`config.mk`:
```
export PLATFORM = asap7
export DESIGN_NAME = ccr_branch_unit_flat
export DESIGN_NICKNAME = d
export VERILOG_FILES = /design/src/rtl/ccr_branch_unit_if.sv /design/src/rtl/ccr_branch_unit.sv /design/src/flat_wrapper.sv
export SDC_FILE = /design/constraint.sdc
export NUM_CORES = 1
export LEC_CHECK = 0
export BUFFER_PORTS_ARGS = -buffer_cell BUFx3_ASAP7_75t_R
export CORE_MARGIN = 1
export CORE_UTILIZATION = 30
export CORNER = TC
export CTS_CLUSTER_SIZE = 12
export DETAILED_ROUTE_END_ITERATION = 8
export GPL_ROUTABILITY_DRIVEN = 0
export PLACE_DENSITY = 0.51
export SETUP_SLACK_MARGIN = 40.0
export SLEW_MARGIN = 20
export SYNTH_ARGS = -nofsm -noshare
export SYNTH_HDL_FRONTEND = slang
export SYNTH_SLANG_ARGS = --single-unit
```
`constraint.sdc`:
```
# times in ps, capacitances in fF
create_clock -name clk -period 710 [get_ports clk]
set_clock_uncertainty 10 [all_clocks]
set_input_delay 177.5 -clock clk [delete_from_list [all_inputs] [get_ports clk]]
set_output_delay 177.5 -clock clk [all_outputs]
set_load 0.5 [all_outputs]
```
`src/rtl/ccr_branch_unit_if.sv`:
```
// Bus between the execute stage and the CCR/branch unit.
// The master drives flags and branch requests; the slave returns CCR and fetch-redirect controls.
interface ccr_branch_unit_if;
  logic [2:0]  alu_flag;
  logic        flag_we;
  logic        setc;
  logic        clrc;
  logic        br_valid;
  logic [1:0]  br_type;
  logic [15:0] br_target;
  logic        int_save;
  logic        rti_restore;
  logic [2:0]  ccr;
  logic        pc_load;
  logic [15:0] pc_target;
  logic        flush;

  modport master (
    output alu_flag, flag_we, setc, clrc, br_valid, br_type, br_target,
           int_save, rti_restore,
    input  ccr, pc_load, pc_target, flush
  );

  modport slave (
    input  alu_flag, flag_we, setc, clrc, br_valid, br_type, br_target,
           int_save, rti_restore,
    output ccr, pc_load, pc_target, flush
  );
endinterface

```
`src/rtl/ccr_branch_unit.sv`:
```
// Condition code register with interrupt shadow, plus a three-state branch
// sequencer that issues a one-cycle PC load followed by a two-cycle flush.
module ccr_branch_unit (
  input  logic               clk,
  input  logic               rst,
  ccr_branch_unit_if.slave   bus
);

  localparam logic [1:0] ST_IDLE  = 2'b00;
  localparam logic [1:0] ST_LOAD  = 2'b01;
  localparam logic [1:0] ST_FLUSH = 2'b10;

  localparam logic [1:0] BR_JMP = 2'b00;
  localparam logic [1:0] BR_JZ  = 2'b01;
  localparam logic [1:0] BR_JN  = 2'b10;
  localparam logic [1:0] BR_JC  = 2'b11;

  logic [1:0]  state_q,     state_d;
  logic [2:0]  ccr_q,       ccr_d;
  logic [2:0]  shadow_q,    shadow_d;
  logic [15:0] pc_target_q, pc_target_d;
  logic        pc_load_q,   pc_load_d;
  logic        flush_q,     flush_d;

  logic        cond_s;
  logic        taken_s;
  logic        clr_z_s;
  logic        clr_c_s;
  logic        clr_n_s;

  // Condition is evaluated on the registered CCR only, never on a same-cycle flag write.
  always_comb begin
    cond_s = 1'b0;
    case (bus.br_type)
      BR_JMP:  cond_s = 1'b1;
      BR_JZ:   cond_s = ccr_q[0];
      BR_JN:   cond_s = ccr_q[2];
      BR_JC:   cond_s = ccr_q[1];
      default: cond_s = 1'b0;
    endcase
  end

  assign taken_s = bus.br_valid & (state_q == ST_IDLE) & cond_s;
  assign clr_z_s = taken_s & (bus.br_type == BR_JZ);
  assign clr_c_s = taken_s & (bus.br_type == BR_JC);
  assign clr_n_s = taken_s & (bus.br_type == BR_JN);

  always_comb begin
    state_d = state_q;
    case (state_q)
      ST_IDLE: begin
        if (taken_s) begin
          state_d = ST_LOAD;
        end else begin
          state_d = ST_IDLE;
        end
      end
      ST_LOAD:  state_d = ST_FLUSH;
      ST_FLUSH: state_d = ST_IDLE;
      default:  state_d = ST_IDLE;
    endcase
  end

  assign pc_load_d = (state_d == ST_LOAD);
  assign flush_d   = (state_d == ST_LOAD) | (state_d == ST_FLUSH);

  always_comb begin
    pc_target_d = pc_target_q;
    if (taken_s) begin
      pc_target_d = bus.br_target;
    end else begin
      pc_target_d = pc_target_q;
    end
  end

  // Per-bit priority: restore, then flag write, then set/clear C, then branch clear.
  always_comb begin
    ccr_d = ccr_q;
    if (bus.rti_restore) begin
      ccr_d = shadow_q;
    end else if (bus.flag_we) begin
      ccr_d = bus.alu_flag;
    end else begin
      ccr_d[0] = clr_z_s ? 1'b0 : ccr_q[0];
      ccr_d[2] = clr_n_s ? 1'b0 : ccr_q[2];
      if (bus.setc & ~bus.clrc) begin
        ccr_d[1] = 1'b1;
      end else if (bus.clrc & ~bus.setc) begin
        ccr_d[1] = 1'b0;
      end else if (bus.setc & bus.clrc) begin
        ccr_d[1] = ccr_q[1];
      end else begin
        ccr_d[1] = clr_c_s ? 1'b0 : ccr_q[1];
      end
    end
  end

  // Shadow samples the pre-edge CCR, so save+restore together swaps the two.
  always_comb begin
    shadow_d = shadow_q;
    if (bus.int_save) begin
      shadow_d = ccr_q;
    end else begin
      shadow_d = shadow_q;
    end
  end

  always_ff @(posedge clk) begin
    if (rst) begin
      state_q     <= ST_IDLE;
      ccr_q       <= 3'b000;
      shadow_q    <= 3'b000;
      pc_target_q <= 16'h0000;
      pc_load_q   <= 1'b0;
      flush_q     <= 1'b0;
    end else begin
      state_q     <= state_d;
      ccr_q       <= ccr_d;
      shadow_q    <= shadow_d;
      pc_target_q <= pc_target_d;
      pc_load_q   <= pc_load_d;
      flush_q     <= flush_d;
    end
  end

  assign bus.ccr       = ccr_q;
  assign bus.pc_load   = pc_load_q;
  assign bus.pc_target = pc_target_q;
  assign bus.flush     = flush_q;

endmodule

```
`src/flat_wrapper.sv`:
```
// flat-port wrapper written by rule: the top's interface ports become plain ports
module ccr_branch_unit_flat 
  (clk, rst, bus_alu_flag, bus_flag_we, bus_setc, bus_clrc, bus_br_valid, bus_br_type, bus_br_target, bus_int_save, bus_rti_restore, bus_ccr, bus_pc_load, bus_pc_target, bus_flush);
  ccr_branch_unit_if bus_i ();
  input  logic clk;
  input  logic rst;
  input wire logic [$bits(bus_i.alu_flag)-1:0] bus_alu_flag;
  input wire logic [$bits(bus_i.flag_we)-1:0] bus_flag_we;
  input wire logic [$bits(bus_i.setc)-1:0] bus_setc;
  input wire logic [$bits(bus_i.clrc)-1:0] bus_clrc;
  input wire logic [$bits(bus_i.br_valid)-1:0] bus_br_valid;
  input wire logic [$bits(bus_i.br_type)-1:0] bus_br_type;
  input wire logic [$bits(bus_i.br_target)-1:0] bus_br_target;
  input wire logic [$bits(bus_i.int_save)-1:0] bus_int_save;
  input wire logic [$bits(bus_i.rti_restore)-1:0] bus_rti_restore;
  output wire logic [$bits(bus_i.ccr)-1:0] bus_ccr;
  output wire logic [$bits(bus_i.pc_load)-1:0] bus_pc_load;
  output wire logic [$bits(bus_i.pc_target)-1:0] bus_pc_target;
  output wire logic [$bits(bus_i.flush)-1:0] bus_flush;
  assign bus_i.alu_flag = bus_alu_flag;
  assign bus_i.flag_we = bus_flag_we;
  assign bus_i.setc = bus_setc;
  assign bus_i.clrc = bus_clrc;
  assign bus_i.br_valid = bus_br_valid;
  assign bus_i.br_type = bus_br_type;
  assign bus_i.br_target = bus_br_target;
  assign bus_i.int_save = bus_int_save;
  assign bus_i.rti_restore = bus_rti_restore;
  assign bus_ccr = bus_i.ccr;
  assign bus_pc_load = bus_i.pc_load;
  assign bus_pc_target = bus_i.pc_target;
  assign bus_flush = bus_i.flush;
  ccr_branch_unit u_core (.clk(clk), .rst(rst), .bus(bus_i));
endmodule
```
==> out/summary.txt, run 1 <==
number of fill cells: 304
Post-Synthesis Cells: 128
Worst setup EP type: flop
CTS Buf Count: 3
Reg power frac: 46.3%
H-tree depth: 1
largest net degree at the start of global routing: 25
clock buffer depth: 2
Setup-failing EPs final: 0
register area: 7.29 um2
total power: 102 uW
worst hold slack: 54.5 ps
Net Sw Frac: 24.5%
overall die area: 97.4 um2
Synth top cells by count: INVx1 (30), DFFHQNx1 (25), OA211x2 (19)
CTS Root Cell: BUFx2
sequential fraction of the synthesis area: 39.2%
max cap viols: 0
hold path startpoint: u_core.state_q[1]$_SDFF_PP0_
Yosys warning count: 1
Max-slew headroom: 52.1%
VDD IR max: 1.52 mV
setup TNS: 0 ps
Critical Path, Cell by Cell: BUFx3, AND2x2, AO21x1, AOI21x1, OA211x2
worst min path class: flop to flop
Lkg Pwr: 20.5 nW
Crit. Startpoint: bus_br_type[0]
Synth Register Bits: 25
CP arrival: 422 ps
Yosys top cell by area: DFFHQNx1
Die Height: 9.87 um
setup slack at placement: 256 ps
Pwr Density: 4190 mW/mm2
post-DP HPWL: 289 um
RSZ-0062 raised after global routing: no
Initial DRC Count: 12
slowest CP cell: AOI21x1
Clock power frac: 31.2%
num rows: 28
die width: 9.87 um
port buffer count: 49
# Post-CTS Setup Buffers: 0
min cycle time layout: 394 ps
final net count: 203
final core occ: 41.2%
vias per cell: 5.66
fin. max-slew vios: 0
Comb power frac: 22.5%
Synth Flop Type: DFFHQNx1
Cell Area, Synth: 18.6 um2
Yosys cell types: 21
vias in the first global route: 1286
Critical R2R Launch: u_core.bus.ccr[1]$_SDFFE_PP0P_
internal power: 77.0 uW
crit path buf inv count: 1
crit-path leading delay family: compound AO/OA/AOI/OAI gates
first-pass GRT wire length: 584 um
FFs w/ async S/R, synth: 0%
gr usage total: 4.67%
Starting Density: 31.4%
grt total ovfl: 0
Switch Pwr: 25.0 uW
WP data required: 737 ps
Least-Margin Pin Slew: 153 ps
kind of critical path: input pin to flop
peak per-stage delay on the critical path: 81 ps
share of cells above drive strength 1: 53.8%
Final Cycle Share: 55.5%
CP max FO: 18
Synth top area share: 39.2%
Startpoint Class: input pin
DRC: 0
Resize count post-CTS: 0
most frequent cell after synthesis: INVx1
Final Worst Setup Slack: 316 ps
total core area: 59.2 um2
WL/cell: 1.59 um
multi-input logic area: 9.19 um2
Final Routed Wirelength: 364 um
Antenna Cells: 0
clock sinks: 25
CTS tree: done
final hold vios: 0
area growth from synthesis to layout: 31.2%
Worst-path clk slew: 44 ps
Post-Synthesis Net Count: 157
Peak Freq: 2540 MHz
Hold Buf Count CTS: 0
top cells by area, synth: DFFHQNx1 (39%), AO211x2 (20%), OA211x2 (12%)
Final ANT Viol Nets: 0
syn_area_per_cell: 0.145 um2
num ports: 50
Clk Latency, worst-skew pair: 50 ps
via count: 1296
Pre-antenna DRT Iters: 4
status: completed
cells in the final DEF (no fill, tap or decap), drive strengths merged:
cell type and instances:
OR5 2, DFFHQN 25, NAND3 1, OAI22 1, BUF 53, XOR2 1, OA211 19, INV 30
AOI21 2, AO221 2, NAND2 5, NOR2 1, AO21 3, AO31 1, AO211 16, AND4 2
AND2 3, AND3 6
routing by layer:
metal / vias to the layer above / wire length (um) / track usage (%) / share of wire (%)
M7: - / 0 / 0 / 0
M6: 0 / 0 / 0 / 0
M5: 0 / 17 / 1.55 / 4.7
M4: 20 / 38 / 2.85 / 10
M3: 72 / 155 / 8.44 / 43
M2: 667 / 152 / 10.1 / 42
M1: 537 / - / - / -
power by group through the flow:
stage                     registers [mW]  clock network, mW  logic, mW
after floorplan                   0.0489                  0     0.0146
after global placement            0.0491                  0     0.0230
after detailed placement          0.0491                  0     0.0232
after CTS                         0.0472             0.0322     0.0233
after global routing              0.0474             0.0330     0.0243
final                             0.0472             0.0319     0.0229
cell type report:
cell class / count / area share, %
repair buffers: 49 / 17.6
well taps: 56 / 6.70
multi-input cells: 65 / 37.7
clock buffers: 4 / 2.69
inverters: 30 / 5.39
flip-flops and latches: 25 / 29.9
metrics by stage:
step,area (um2),cells
after detailed placement,23.7,225
after global placement,23.7,225
after CTS,24.4,229
after floorplan,18.6,128
final,24.4,229
after global routing,24.4,229
cells by family after synthesis:
| group | synth area share [%] |
|---|---|
| buf+inv | 11.3 |
| flops | 39.2 |
| compound gates | 38.3 |
| xor+xnor | 0.863 |
| simple gates | 10.3 |
final timing paths:
kind	endpoint	slack, ps	depth (start not counted)
worst max-delay path	u_core.bus.pc_target[12]$_SDFFE_PP0P_	316	5
worst min register to register	u_core.state_q[1]$_SDFF_PP0_	54	1
worst max register to register	u_core.bus.pc_target[11]$_SDFFE_PP0P_	383	4
worst min-delay path	u_core.state_q[1]$_SDFF_PP0_	54	1
registers in the layout (all words and copies together), names as in the netlist:
register / count
u_core.bus.pc_target: 16
u_core.shadow_q: 3
u_core.state_q: 2
u_core.bus.flush: 1
u_core.bus.ccr: 3
worst register-to-register path: cells and delay by family, from the launching register on:
kind | cells | stage delay (ps)
simple gates | 1 | 29
compound gates | 3 | 207
flops | 1 | 71
No activity file was read; power rests on OpenSTA's default activity.
==> inputs of run 2 (changes only) <==
==> constraint.sdc (replaced) <==
# times in ps, capacitances in fF
create_clock -name clk -period 390 [get_ports clk]
set_clock_uncertainty 10 [all_clocks]
set_input_delay 97.5 -clock clk [delete_from_list [all_inputs] [get_ports clk]]
set_output_delay 97.5 -clock clk [all_outputs]
set_load 0.5 [all_outputs]
==> run 2 against run 1 <==
Against the previous run:
- power up 58%
- sequential power up 82%
- flip-flop and latch count unchanged
- critical path type unchanged
- critical endpoint unchanged
- largest power group unchanged
==> out/summary.txt, run 2 (synthesized netlist as in run 1, its figures left out) <==
status: completed
number of fill cells: 298 (-2.0%)
Resize count post-CTS: 0 (unchanged)
Die Height: 9.87 um (unchanged)
max cap viols: 0 (unchanged)
Final Routed Wirelength: 368 um (+1.1%)
Starting Density: 31.4% (unchanged)
num ports: 50 (unchanged)
Non-Filler Instances: 230 (+0.44%)
multi-input logic area: 9.19 um2 (unchanged)
Crit. Startpoint: bus_br_type[1]
CP max FO: 20 (+2)
worst min path class: input pin to flop
H-tree depth: 1 (unchanged)
DRC: 0 (unchanged)
total core area: 59.2 um2 (unchanged)
WP data required: 417 ps (-320 ps)
CTS Buf Count: 3 (unchanged)
hold path startpoint: rst
Reg2Reg Depth: 4 (unchanged)
Peak Freq: 3380 MHz
# Post-CTS Setup Buffers: 0 (unchanged)
port buffer count: 49 (unchanged)
clock buffer depth: 2 (unchanged)
placed cells: 226 (+0.44%)
CTS Root Cell: BUFx2
CTS tree: done
vias per cell: 5.65 (-0.20%)
grt total ovfl: 0 (unchanged)
Lkg Pwr: 20.0 nW (-2.6%)
Worst-path clk slew: 42 ps (-2 ps)
worst hold stages: 2 (+1)
Critical R2R Launch: u_core.state_q[0]$_SDFF_PP0_
final net count: 204 (+0.49%)
commonest non-fill, non-tap cells in the layout: BUFx3 (50), INVx1 (30), DFFHQNx1 (25)
register area: 7.29 um2 (unchanged)
Pwr Density: 6690 mW/mm2 (+60%)
Antenna Cells: 0 (unchanged)
fin. max-slew vios: 0 (unchanged)
Final ANT Viol Nets: 0 (unchanged)
gr usage total: 4.72% (+0.051 points)
WL/cell: 1.60 um (+0.66%)
Setup-failing EPs final: 0 (unchanged)
Hold Buf Count CTS: 0 (unchanged)
Final Cycle Share: 75.9%
capturing point of the worst reg2reg path: u_core.bus.pc_target[7]$_SDFFE_PP0P_
Initial DRC Count: 35 (+23)
FF-to-FF setup slack: 115 ps (-268 ps)
Clk Latency, worst-skew pair: 49 ps (about the same)
overall die area: 97.4 um2 (unchanged)
Worst setup EP type: flop
Pre-antenna DRT Iters: 4 (unchanged)
area growth from synthesis to layout: 29.7%
kind of critical path: input pin to flop
most common cell after layout, fill and taps aside: BUFx3
via count: 1299 (+0.23%)
CP arrival: 323 ps (-99 ps)
final core occ: 40.7% (-0.47 points)
vias in the first global route: 1307 (+1.6%)
Least-Margin Pin Slew: 133 ps (-20.0 ps)
setup TNS: 0 ps (unchanged)
first-pass GRT wire length: 595 um (+1.9%)
clock sinks: 25 (unchanged)
Hold Crit Endpoint: u_core.bus.ccr[1]$_SDFFE_PP0P_
final hold vios: 0 (unchanged)
max reg flops: 16 (unchanged)
Startpoint Class: input pin
die width: 9.87 um (unchanged)
largest net degree at the start of global routing: 25 (unchanged)
RSZ-0062 raised after global routing: no
min cycle time layout: 296 ps
post-DP HPWL: 297 um (+2.6%)
share of cells above drive strength 1: 54.0% (+0.27 points)
Max-slew headroom: 58.3% (+6.3 points)
num rows: 28 (unchanged)
VDD IR max: 1.41 mV (-6.8%)
==> run 2: worst max-delay path: stages <==
cell and delay, ps:
BUFx3 35, INVx1 18, AO31x2 48, AOI21x1 72
OA211x2 46
==> run 2: cell type report <==
| class | instances | share of cell area, % |
|---|---|---|
| clock buffers | 4 | 1.21 |
| flip-flops and latches | 25 | 30.3 |
| multi-input cells | 65 | 38.1 |
| well taps | 56 | 6.78 |
| inverters | 30 | 5.45 |
| repair buffers | 50 | 18.2 |
==> run 2: worst max-delay path by stage <==
stage | end | depth (start not counted) | slack (ps)
after detailed placement | u_core.bus.pc_target[14]$_SDFFE_PP0P_ | 5 | 34
after CTS | u_core.bus.pc_target[11]$_SDFFE_PP0P_ | 5 | 91
after floorplan | u_core.bus.pc_target[7]$_SDFFE_PP0P_ | 6 | 116
after global placement | u_core.bus.pc_target[12]$_SDFFE_PP0P_ | 5 | 39
after global routing | u_core.bus.pc_target[9]$_SDFFE_PP0P_ | 5 | 85
final | u_core.bus.pc_target[12]$_SDFFE_PP0P_ | 5 | 94
==> run 2: report_power, final <==
part           internal, mW  total [mW]  leakage [nW]  switching, mW
logic                0.0238      0.0422          14.1         0.0184
clock network        0.0105      0.0332         0.273         0.0227
registers            0.0835      0.0859          5.62        0.00244
==> run 2: stage by stage <==
stage | setup slack (ps) | total power, mW | area, um2 | hold slack [ps]
after global routing | 85.0 | 0.166 | 24.1 | 34.0
after detailed placement | 33.9 | 0.132 | 23.8 | 55.0
after floorplan | 116 | 0.116 | 18.6 | 50.5
after CTS | 91.2 | 0.162 | 24.1 | 36.8
final | 93.9 | 0.161 | 24.1 | 36.5
after global placement | 39.3 | 0.132 | 23.8 | 54.9
==> run 2: layer usage <==
layer | wire length [um] | up-vias | part of all wire [%] | track usage, %
M7 | 0 | - | 0 | 0
M6 | 0 | 0 | 0 | 0
M5 | 14 | 0 | 3.8 | 1.59
M4 | 43 | 20 | 12 | 2.65
M3 | 160 | 79 | 43 | 8.67
M2 | 149 | 661 | 40 | 10.2
M1 | - | 539 | - | -
==> inputs of run 3 (changes only) <==
--- a/config.mk
+++ b/config.mk
@@ -5,6 +5,7 @@
 export SDC_FILE = /design/constraint.sdc
 export NUM_CORES = 1
 export LEC_CHECK = 0
+export ABC_AREA = 1
 export BUFFER_PORTS_ARGS = -buffer_cell BUFx3_ASAP7_75t_R
 export CORE_MARGIN = 1
 export CORE_UTILIZATION = 30
@@ -12,7 +13,7 @@
 export CTS_CLUSTER_SIZE = 12
 export DETAILED_ROUTE_END_ITERATION = 8
 export GPL_ROUTABILITY_DRIVEN = 0
-export PLACE_DENSITY = 0.51
+export PLACE_DENSITY = 0.54
 export SETUP_SLACK_MARGIN = 40.0
 export SLEW_MARGIN = 20
 export SYNTH_ARGS = -nofsm -noshare
==> constraint.sdc (replaced) <==
# times in ps, capacitances in fF
create_clock -name clk -period 265 [get_ports clk]
set_clock_uncertainty 10 [all_clocks]
set_input_delay 66.25 -clock clk [delete_from_list [all_inputs] [get_ports clk]]
set_output_delay 66.25 -clock clk [all_outputs]
set_load 0.5 [all_outputs]
==> run 3 against run 2 <==
Against the previous run:
- die area decreased by 5.6%
- cell count rose by 14%
- global-route usage increased by 0.12 points
- highest routed layer unchanged
==> out/summary.txt, run 3 <==
status: completed
compound-cell area share of the yosys netlist: 32.4% (-5.9 points)
adder-cell share of the synthesized area: 0% (unchanged)
grt total ovfl: 0 (unchanged)
capturing point of the worst reg2reg path: u_core.bus.pc_target[7]$_SDFFE_PP0P_
Pre-antenna DRT Iters: 2 (-2)
WL/cell: 1.33 um (-17%)
Max-slew headroom: 84.3% (+26 points)
die width: 9.59 um (-2.8%)
total core area: 55.1 um2 (-6.9%)
setup TNS: 0 ps (unchanged)
Post-Synthesis Cells: 130 (+1.6%)
Clk Latency, worst-skew pair: 49 ps (about the same)
Crit. Startpoint: u_core.bus.ccr[0]$_SDFFE_PP0P_
final core occ: 46.7% (+6.0 points)
share of cells above drive strength 1: 45.0% (-9.0 points)
DRC: 0 (unchanged)
vias in the first global route: 1326 (+1.5%)
top cells by area, synth: DFFHQNx1 (42%), AOI21x1 (16%), OAI21x1 (11%)
Reg power frac: 49.1% (-4.2 points)
post-DP HPWL: 273 um (-8.1%)
Synth top area share: 42.2% (+2.9 points)
CTS Root Cell: BUFx2
final net count: 239 (+17%)
most common cell after layout, fill and taps aside: BUFx3
CP max FO: 2 (-90%)
hold path startpoint: rst
FF-to-FF setup slack: 39 ps (-76 ps)
crit path to: bus_ccr[0]
Switch Pwr: 70.5 uW (+62%)
Pwr Density: 9980 mW/mm2 (+49%)
Startpoint Class: flop
Comb power frac: 27.2% (+1.1 points)
M2 WL: 124 um (-17%)
Net Sw Frac: 27.5% (+0.49 points)
Initial DRC Count: 5 (-86%)
Yosys top cell by area: DFFHQNx1
Worst setup EP type: output pin
RSZ-0062 raised after global routing: yes
num ports: 50 (unchanged)
final hold vios: 0 (unchanged)
WP data required: 189 ps (-228 ps)
Starting Density: 31.3% (about the same)
Final ANT Viol Nets: 0 (unchanged)
Hold Buf Count CTS: 0 (unchanged)
most frequent cell after synthesis: INVx1
M4 wire length: 39 um (-9.3%)
Synth top cells by count: INVx1 (28), DFFHQNx1 (25), AOI21x1 (23)
H-tree depth: 1 (unchanged)
first-pass GRT wire length: 560 um (-5.9%)
routed wl M3: 168 um (+5.0%)
sequential fraction of the synthesis area: 42.2% (+2.9 points)
Peak Freq: 4330 MHz
commonest non-fill, non-tap cells in the layout: BUFx3 (76), INVx1 (28), DFFHQNx1 (25)
largest net degree at the start of global routing: 15 (-40%)
clock sinks: 25 (unchanged)
Cell Area, Synth: 17.3 um2 (-7.0%)
gr usage total: 4.84% (+0.12 points)
VDD IR max: 2.93 mV (+110%)
Least-Margin Pin Slew: 50.3 ps (-83.1 ps)
kind of critical path: flop to output pin
via count: 1321 (+1.7%)
syn_area_per_cell: 0.133 um2 (-8.4%)
placed cells: 231 (+2.2%)
XOR/XNOR Fraction of Synth Area: 0% (-0.86 points)
Final Cycle Share: 87.2%
simple-gate share of the synthesized area: 11.8% (+1.5 points)
Worst-path clk slew: 42 ps (about the same)
Clock power frac: 23.7% (+3.1 points)
CP arrival: 155 ps (-168 ps)
num rows: 27 (-3.6%)
Antenna Cells: 0 (unchanged)
Final Routed Wirelength: 349 um (-5.2%)
FFs w/ async S/R, synth: 0% (unchanged)
largest family of logic cells by synthesized area: compound AO/OA/AOI/OAI gates
Critical R2R Launch: u_core.bus.ccr[1]$_SDFFE_PP0P_
Synth Flop Type: DFFHQNx1
max cap viols: 0 (unchanged)
Yosys warning count: 1 (unchanged)
Die Height: 9.59 um (-2.8%)
fin. max-slew vios: 0 (unchanged)
CTS Buf Count: 3 (unchanged)
Reg2Reg Depth: 8 (+4)
vias per cell: 5.02 (-11%)
clock buffer depth: 2 (unchanged)
area growth from synthesis to layout: 48.9%
min cycle time layout: 231 ps
overall die area: 91.9 um2 (-5.6%)
CTS tree: done
internal power: 186 uW (+58%)
max reg flops: 16 (unchanged)
Lkg Pwr: 24.0 nW (+20%)
port buffer count: 49 (unchanged)
Setup-failing EPs final: 0 (unchanged)
Synth Register Bits: 25 (unchanged)
Non-Filler Instances: 263 (+14%)
worst min path class: input pin to flop
Yosys cell types: 21 (unchanged)
Post-Synthesis Net Count: 159 (+1.3%)
## run 3: changes by cell type in the layout (fill, tap and decap cells not counted), sizes merged, moves of 3 or more
cell,previous run,this run
AND3,6,3
AO211,16,0
AOI21,2,23
BUF,54,81
INV,30,35
NAND2,5,9
NOR2,1,5
OA211,19,3
OAI21,0,17
## run 3: power by group through the flow
stage / Clock [mW] / Sequential, mW / Combinational (mW)
after detailed placement: 0 / 0.133 / 0.0558
after CTS: 0.0626 / 0.127 / 0.0626
after global routing: 0.0649 / 0.126 / 0.0735
after floorplan: 0 / 0.132 / 0.0333
final: 0.0609 / 0.126 / 0.0698
after global placement: 0 / 0.133 / 0.0552
## run 3: worst min-delay path by stage
stage          slack (ps)                               endpoint  depth (start not counted)
3_3_place_gp           42   u_core.bus.pc_target[7]$_SDFFE_PP0P_                          1
3_5_place_dp           43  u_core.bus.pc_target[10]$_SDFFE_PP0P_                          1
6_report               11         u_core.bus.ccr[1]$_SDFFE_PP0P_                          2
4_1_cts                10         u_core.bus.ccr[2]$_SDFFE_PP0P_                          2
5_1_grt                 9         u_core.bus.ccr[1]$_SDFFE_PP0P_                          2
2_1_floorplan          41   u_core.bus.pc_target[0]$_SDFFE_PP0P_                          1
## run 3: what timing repair did
| item | 4_1_cts | 5_1_grt |
|---|---|---|
| gates resized for setup | 4 | 1 |
| setup buffers | 11 | 14 |
| gates cloned | 3 | 0 |
| setup endpoints to repair | 21 | 39 |
| pin swaps | 7 | 8 |
## run 3: cell families (layout without fill, tap and decap cells)
| family | Yosys count | in the layout |
|---|---|---|
| simple gates | 21 | 21 |
| buf+inv | 37 | 116 |
| flops | 25 | 25 |
| compound gates | 47 | 47 |
## run 3: critical path: stages, from the launching register on
cell and delay [ps]:
DFFHQNx1 65, INVx1 20, BUFx3 20
## run 3: cell type report
| cell class | count | area, um2 |
|---|---|---|
| multi-input cells | 68 | 7.77 |
| repair inverters | 3 | 0.233 |
| clock buffers | 4 | 0.423 |
| flip-flops and latches | 25 | 7.29 |
| repair buffers | 77 | 6.79 |
| well taps | 54 | 1.57 |
| fillers | 299 | 29.4 |
| inverters | 32 | 1.65 |
## run 3: through the flow
stage	hold slack (ps)	power (mW)	area [um2]	setup slack (ps)
2_1_floorplan	41.4	0.165	17.5	38.7
3_3_place_gp	42.4	0.188	22.8	3.27
3_5_place_dp	43.0	0.188	22.8	0.576
4_1_cts	9.60	0.252	24.5	29.6
5_1_grt	8.84	0.265	25.7	26.7
6_report	10.8	0.257	25.7	33.8
## run 3: layer usage
layer / vias up / global-route usage (%) / part of all wire, %
M7: - / 0 / 0
M6: 0 / 0 / 0
M5: 0 / 1.67 / 4.9
M4: 26 / 3.01 / 11
M3: 66 / 9.76 / 48
M2: 659 / 9.22 / 36
M1: 570 / - / -
